File: src/rtl/sync_multi_filt.sv
// Multi-channel synchronizer: STAGES-deep flop chain per channel, optional glitch filter, rise/fall pulses.
// Latency is STAGES edges, plus FILTER edges when the filter is enabled. There is no backpressure.
module sync_multi_filt #(
  parameter int               WIDTH   = 4,
  parameter int               STAGES  = 2,
  parameter logic [WIDTH-1:0] RST_VAL = {WIDTH{1'b1}},
  parameter int               FILTER  = 3
) (
  input  logic             clk,
  input  logic             rst,
  input  logic [WIDTH-1:0] async_in,
  output logic [WIDTH-1:0] sync_raw,
  output logic [WIDTH-1:0] sync_out,
  output logic [WIDTH-1:0] rise_pulse,
  output logic [WIDTH-1:0] fall_pulse
);

  if (STAGES < 2 || STAGES > 4) begin : g_bad_stages
    $error("sync_multi_filt: STAGES must be in 2..4");
  end
  if (FILTER < 0 || FILTER > 255) begin : g_bad_filter
    $error("sync_multi_filt: FILTER must be in 0..255");
  end

  logic [WIDTH-1:0] chain [STAGES];
  logic [WIDTH-1:0] sync_d;

  always_ff @(posedge clk or posedge rst) begin
    if (rst) begin
      for (int s = 0; s < STAGES; s++) chain[s] <= RST_VAL;
    end else begin
      chain[0] <= async_in;
      for (int s = 1; s < STAGES; s++) chain[s] <= chain[s-1];
    end
  end

  assign sync_raw = chain[STAGES-1];

  if (FILTER == 0) begin : g_nofilt
    assign sync_out = sync_raw;
  end else begin : g_filt
    localparam int CW = $clog2(FILTER) + 1;
    localparam logic [CW-1:0] LAST = CW'(FILTER - 1);

    logic [CW-1:0]    cnt [WIDTH];
    logic [WIDTH-1:0] out_q;

    // A channel's count restarts whenever its raw level returns to the filtered level.
    always_ff @(posedge clk or posedge rst) begin
      if (rst) begin
        out_q <= RST_VAL;
        for (int i = 0; i < WIDTH; i++) cnt[i] <= '0;
      end else begin
        for (int i = 0; i < WIDTH; i++) begin
          if (sync_raw[i] == out_q[i]) begin
            cnt[i] <= '0;
          end else if (cnt[i] == LAST) begin
            out_q[i] <= sync_raw[i];
            cnt[i]   <= '0;
          end else begin
            cnt[i] <= cnt[i] + CW'(1);
          end
        end
      end
    end

    assign sync_out = out_q;
  end

  always_ff @(posedge clk or posedge rst) begin
    if (rst) sync_d <= RST_VAL;
    else     sync_d <= sync_out;
  end

  assign rise_pulse = sync_out & ~sync_d;
  assign fall_pulse = ~sync_out & sync_d;

endmodule

File: config.mk
export PLATFORM = asap7
export DESIGN_NAME = sync_multi_filt
export DESIGN_NICKNAME = d
export VERILOG_FILES = /design/src/rtl/sync_multi_filt.sv
export SDC_FILE = /design/constraint.sdc
export NUM_CORES = 1
export LEC_CHECK = 0
export BUFFER_PORTS_ARGS = -buffer_cell BUFx4_ASAP7_75t_R
export CAP_MARGIN = 20
export CORE_MARGIN = 0.75
export CORE_UTILIZATION = 60
export CORNER = TC
export CTS_BUF_LIST = BUFx8_ASAP7_75t_R
export CTS_CLUSTER_DIAMETER = 15
export DETAILED_ROUTE_END_ITERATION = 8
export PLACE_DENSITY = 0.92
export REMOVE_ABC_BUFFERS = 1
export SYNTH_ARGS = -nofsm -noshare
export SYNTH_HDL_FRONTEND = slang
export SYNTH_SLANG_ARGS = --single-unit
export TNS_END_PERCENT = 10
File: constraint.sdc
# times in ps, capacitances in fF
create_clock -name clk -period 240 [get_ports clk]
set_input_delay 24 -clock clk [delete_from_list [all_inputs] [get_ports clk]]
set_output_delay 24 -clock clk [all_outputs]
set_load 1 [all_outputs]
==> flow_metrics.tcl, run 1 <==
set metrics [dict create \
    placed_area_sq_um 21.7 \
    rsz0062_at_grt "false" \
    r2r_start "g_filt.cnt[4]$_DFF_PP0_" \
    maxSlewViolCount 0 \
    synth_comb_area_leader "simple AND/OR/NAND/NOR gates" \
    combPwrFrac 0.407 \
    finalInstanceArea_sq_um 22.7 \
    clkPwrFrac 0.175 \
    hold_ws_ps 1.20 \
    m2_length_um 83 \
    hold_viol_final 0 \
    finalCriticalPeriod_ps 208 \
    worstPathMaxFanout 5 \
    ctsLongestPathBuffers 2 \
    seqPwrFrac 0.418 \
    wire_per_inst_um 1.43 \
    m3_length_um 162 \
    finalSetupViolCount 0 \
    place.gp.congestion 0.497 \
    power_density_mw_per_mm2 24400 \
    synth_compound_area_frac 0.0939 \
    start_util 0.634 \
    post-cts-setup-buffers 0 \
    vias 1150 \
    fin_crit_sh 0.867 \
    fin_tns_setup_ps 0 \
    postRouteAntennaNets 0 \
    fill_cells 112 \
    worstPathRequired_ps 216 \
    cap_viol_max_count 0 \
    fp.dieArea_sq_um 47.4 \
    cts_tree "built" \
    worst-slew-pin-transition_ps 70.7 \
    setup_slack_ps 31.8 \
    status "completed" \
    totalWireLength_um 288 \
    p_sw_mw 0.177 \
    numPlacedInstances 194 \
    postSynthAreaPerCell_sq_um 0.158 \
    ios 22 \
    yosys.area_share.simple 0.167 \
    diodes 0 \
    crit_type "flip-flop to output port" \
    whs_endpoint "chain[7]$_DFF_PP1_" \
    grt_pass1_vias 1133 \
    io_buffers 21 \
    synth_area_sq_um 17.4 \
    h-tree-depth 1 \
    fp.dieW_um 6.88 \
    syn2layout_area_growth_pct 30.5 \
    coreArea_sq_um 27.4 \
    holdCritStartpoint "async_in[3]" \
    grt_pass1_wl_um 511 \
    die_h_um 6.88 \
    reg2reg_setup_slack_ps 73 \
    m4_length_um 31 \
    layout.nets 171 \
    irDropWorstVdd_mv 13.7 \
    grtUsageTotal 0.0840 \
    finalPower_mw 0.553 \
    insertion_delay_ps 46 \
    fin_skew_ps 2.40 \
    synth-adder-area-share 0 \
    ys_types 16 \
    dp_slack_ps 75.9 \
    r2r_cells 3 \
    drc 0 \
    switching_share 0.320 \
    layout-drive-gt1-share 0.409 \
    hold-path-cell-count 2 \
    routed_via_density 5.69 \
    cp-start-kind "flip-flop" \
    grt.overflow.total 0 \
    r2r_end "sync_out[2]$_DFFE_PP1P_" \
    instances_no_fill 202 \
    leakage_nw 15.0 \
    synth_warnings 1 \
    cts_root_buf "BUFx8" \
    synth.ff_latch_count 28 \
    cts_sinks 28 \
    dpl.hpwl_um 226 \
    slew-limit-headroom 0.779 \
    cts_inserted_buffers 3 \
    clk_pin_slew_worst_paths_ps 18 \
    internal-power_mw 0.376 \
    max_freq_ghz 4.80 \
    drt_iter0_drc 32 \
    cp.arrival_ps 184 \
    row_count 19 \
    grt_max_degree 19 \
    ys_seq_area_frac 0.610 \
    dr.pass1.iters 2 \
    final_util 0.828 \
    yosys.area_share.xor_xnor 0.0369 \
    synth_cells 110 \
    hold_path_class "input port to flip-flop" \
    crit_path_end_kind "output port" \
]
[cell usage after synthesis, drive strengths merged]
cell type	n	area [sq um]
DFFASRHQN	28	10.6
INV	25	1.27
AND3	12	1.09
AND2	8	0.700
OA21	8	0.816
AO21	4	0.350
BUF	4	0.292
NOR2	4	0.350
OA211	4	0.467
OR3	4	0.350
OR4	4	0.408
XOR2	4	0.642
TIEHI	1	0.0437
[final cells by class]
cell class | count | area (sq um) | share of cell area
tie | 28 | 1.22 | 0.0539
inverter | 25 | 1.27 | 0.0559
sequential | 28 | 10.6 | 0.468
timing repair buffer | 27 | 2.61 | 0.115
multi-input combinational | 52 | 5.18 | 0.228
clock buffer | 4 | 0.700 | 0.0308
tap | 38 | 1.11 | 0.0488
[state kept, by name, indices dropped and copies added, names as in the netlist]
name / cells
sync_out: 4
sync_d: 4
chain: 4
sync_raw: 4
g_filt.cnt: 12
[placed cells by master (no fill, tap or decap), drive strengths merged]
cell type | synthesis | final
AND2 | 8 | 8
AND3 | 12 | 12
OA21 | 8 | 8
DFFASRHQN | 28 | 28
BUF | 4 | 31
AO21 | 4 | 4
OA211 | 4 | 4
OR4 | 4 | 4
NOR2 | 4 | 4
XOR2 | 4 | 4
INV | 25 | 25
OR3 | 4 | 4
TIEHI | 1 | 28
[power groups by stage]
stage	clock, mW	combinational (mW)	sequential (mW)
2_1_floorplan	0	0.154	0.226
4_1_cts	0.0974	0.226	0.231
5_1_grt	0.102	0.238	0.235
3_3_place_gp	0	0.216	0.230
3_5_place_dp	0	0.224	0.233
6_report	0.0966	0.225	0.231
[worst max path at each step]
stage / from / depth (start not counted) / to / slack (ps)
floorplan: rst / 1 / chain[4]$_DFF_PP1_ / 81
global placement: g_filt.cnt[10]$_DFF_PP0_ / 3 / g_filt.cnt[11]$_DFF_PP0_ / 82
detailed placement: g_filt.cnt[9]$_DFF_PP0_ / 3 / g_filt.cnt[11]$_DFF_PP0_ / 76
CTS: sync_out[3]$_DFFE_PP1P_ / 3 / rise_pulse[3] / 32
global route: sync_out[2]$_DFFE_PP1P_ / 3 / rise_pulse[2] / 25
finish: sync_out[3]$_DFFE_PP1P_ / 3 / rise_pulse[3] / 32
[worst max-delay path, cell delays in order (launching register included)]
cell and delay (ps):
DFFASRHQNx1 68, INVx2 22, AND2x2 24, BUFx4 23
[timing repair]
action | CTS | global route
hold buffers | 4 | 0
resized for setup | 0 | 0
hold endpoints to repair | 4 | 0
[logic make-up (layout without fill, tap and decap cells)]
group	count (synthesis)	count (layout)
AOI/OAI and AO/OA	16	16
xor gates and xnor gates	4	4
buffers and inverters	29	56
and+or+nand+nor	32	32
DFF	28	28
other	1	28
[metal layers]
layer	share of wire	global-route usage	vias up
M4	0.11	0.0320	19
M7	0	0	-
M5	0.035	0.0277	0
M6	0	0	0
M1	-	-	423
M2	0.29	0.169	622
M3	0.56	0.183	86
No activity file was read; power rests on OpenSTA's default activity.
==> run 2: changes to the inputs <==
--- a/config.mk
+++ b/config.mk
@@ -7,6 +7,7 @@
 export LEC_CHECK = 0
 export BUFFER_PORTS_ARGS = -buffer_cell BUFx4_ASAP7_75t_R
 export CAP_MARGIN = 20
+export CORE_ASPECT_RATIO = 1.75
 export CORE_MARGIN = 0.75
 export CORE_UTILIZATION = 60
 export CORNER = TC
@@ -15,6 +16,7 @@
 export DETAILED_ROUTE_END_ITERATION = 8
 export PLACE_DENSITY = 0.92
 export REMOVE_ABC_BUFFERS = 1
+export SLEW_MARGIN = 20
 export SYNTH_ARGS = -nofsm -noshare
 export SYNTH_HDL_FRONTEND = slang
 export SYNTH_SLANG_ARGS = --single-unit
==> flow_metrics.tcl, run 2 (synthesized netlist as in run 1, its figures left out) <==
set metrics [dict create \
    status "completed" \
    cp-start-kind "flip-flop" \
    cts_inserted_buffers 3 \
    multi_input_area_sq_um 5.18 \
    hold_viol_final 0 \
    dr.pass1.iters 2 \
    crit_type "flip-flop to output port" \
    crit_buf_inv 2 \
    insertion_delay_ps 46 \
    diodes 0 \
    cts_tree "built" \
    post-cts-setup-buffers 0 \
    layout.nets 170 \
    ctsLongestPathBuffers 2 \
    regArea_sq_um 10.6 \
    grt.overflow.total 0 \
    fp.dieW_um 5.57 \
    routed_via_density 5.24 \
    worstSetupEndpoint "rise_pulse[2]" \
    r2r_end "g_filt.cnt[5]$_DFF_PP0_" \
    cp.depth 3 \
    rsz0062_at_grt "false" \
    worstPathMaxFanout 5 \
    clk_pin_slew_worst_paths_ps 18 \
    critPathMaxStageDelay_ps 70 \
    power_density_mw_per_mm2 24000 \
    finalSetupViolCount 0 \
    busiest_layer "M3" \
    coreArea_sq_um 28.4 \
    crit_path_end_kind "output port" \
    postRouteAntennaNets 0 \
    ctsHoldBuffers 4 \
    m3_usage 0.172 \
    fill_cells 128 \
    fin_crit_sh 0.868 \
    hold_path_class "input port to flip-flop" \
    ios 22 \
    worstPathRequired_ps 216 \
    leakage_nw 14.9 \
    layout-drive-gt1-share 0.405 \
    r2r_start "g_filt.cnt[4]$_DFF_PP0_" \
    vias 1126 \
    grt_pass1_vias 1112 \
    maxSlewViolCount 0 \
    grt_max_degree 29 \
    worstPathCellList "INVx2 > AND2x2 > BUFx4" \
    finalCriticalPeriod_ps 208 \
    irDropWorstVdd_mv 9.07 \
    cap_viol_max_count 0 \
    cp.arrival_ps 184 \
    post_cts_resized 0 \
    regMostFlops "g_filt.cnt" \
    crit_start "sync_out[2]$_DFFE_PP1P_" \
    cts_root_buf "BUFx8" \
    crit_path_top_delay_cell "DFFASRHQNx1" \
    worst-slew-pin-transition_ps 101 \
    fin_tns_setup_ps 0 \
    final_cell_mix "DFFASRHQNx1 (28), TIEHIx1 (28), BUFx4 (21)" \
    reg2reg_setup_slack_ps 73 \
    cts_sinks 28 \
    instances_no_fill 215 \
    drt_iter0_drc 33 \
    wire_per_inst_um 1.29 \
    cpLargestDelayFamily "flip-flops" \
    largest_register_ffs 12 \
    r2r_cells 3 \
    max_freq_ghz 4.80 \
    syn2layout_area_growth_pct 32.4 \
    drc 0 \
    slew-limit-headroom 0.686 \
    start_util 0.612 \
    grtUsageTotal 0.0820 \
    io_buffers 21 \
    fp.dieArea_sq_um 48.0 \
    h-tree-depth 1 \
    numPlacedInstances 207 \
    totalWireLength_um 277 \
    grt_pass1_wl_um 487 \
    die_h_um 8.62 \
    use_m4 0.0287 \
    use_m2 0.168 \
    fin_skew_ps 1.31 \
    row_count 26 \
    dpl.hpwl_um 213 \
    place.gp.congestion 0.510 \
]
run 2: layer usage:
layer	routed length [um]	vias up
M1	-	421
M2	82	606
M3	162	83
M4	24	16
M5	8	0
M6	0	0
M7	0	-
run 2: how the worst min path moves through the flow:
stage	startpoint	to	slack [ps]	cells past startpoint
finish	async_in[0]	chain[4]$_DFF_PP1_	1	2
global route	async_in[0]	chain[4]$_DFF_PP1_	0.7	2
CTS	async_in[2]	chain[6]$_DFF_PP1_	2	2
detailed placement	async_in[2]	chain[6]$_DFF_PP1_	37	1
global placement	async_in[3]	chain[7]$_DFF_PP1_	36	1
floorplan	async_in[0]	chain[4]$_DFF_PP1_	14	0
run 2: per-stage QoR:
step                      power [mW]  setup slack (ps)   util  instance area [sq um]  hold slack (ps)
after floorplan                0.380              81.1      -                   18.3             13.6
after global placement         0.444              81.6  0.775                   22.0             36.5
after detailed placement       0.454              75.9  0.775                   22.0             36.6
after CTS                      0.551              31.4  0.810                   23.0             1.84
after global routing           0.570              23.9  0.810                   23.0            0.738
final                          0.552              31.7  0.810                   23.0             1.28
run 2: cell type report:
type / count / share of cell area
Clock buffer: 4 / 0.0304
Inverter: 25 / 0.0551
Multi-Input combinational cell: 52 / 0.225
Sequential cell: 28 / 0.461
Tap cell: 52 / 0.0659
Tie cell: 28 / 0.0532
Timing Repair Buffer: 26 / 0.110
run 2: power by group:
group	total, mW	internal, mW	switching [mW]
sequential	0.230	0.185	0.0453
clock	0.0973	0.0567	0.0406
combinational	0.225	0.134	0.0908
run 2: worst reg2reg max path, stage by stage, from the launching register on:
cell,delay (ps)
DFFASRHQNx1,74
INVx1,26
AO21x1,24
AND3x2,28
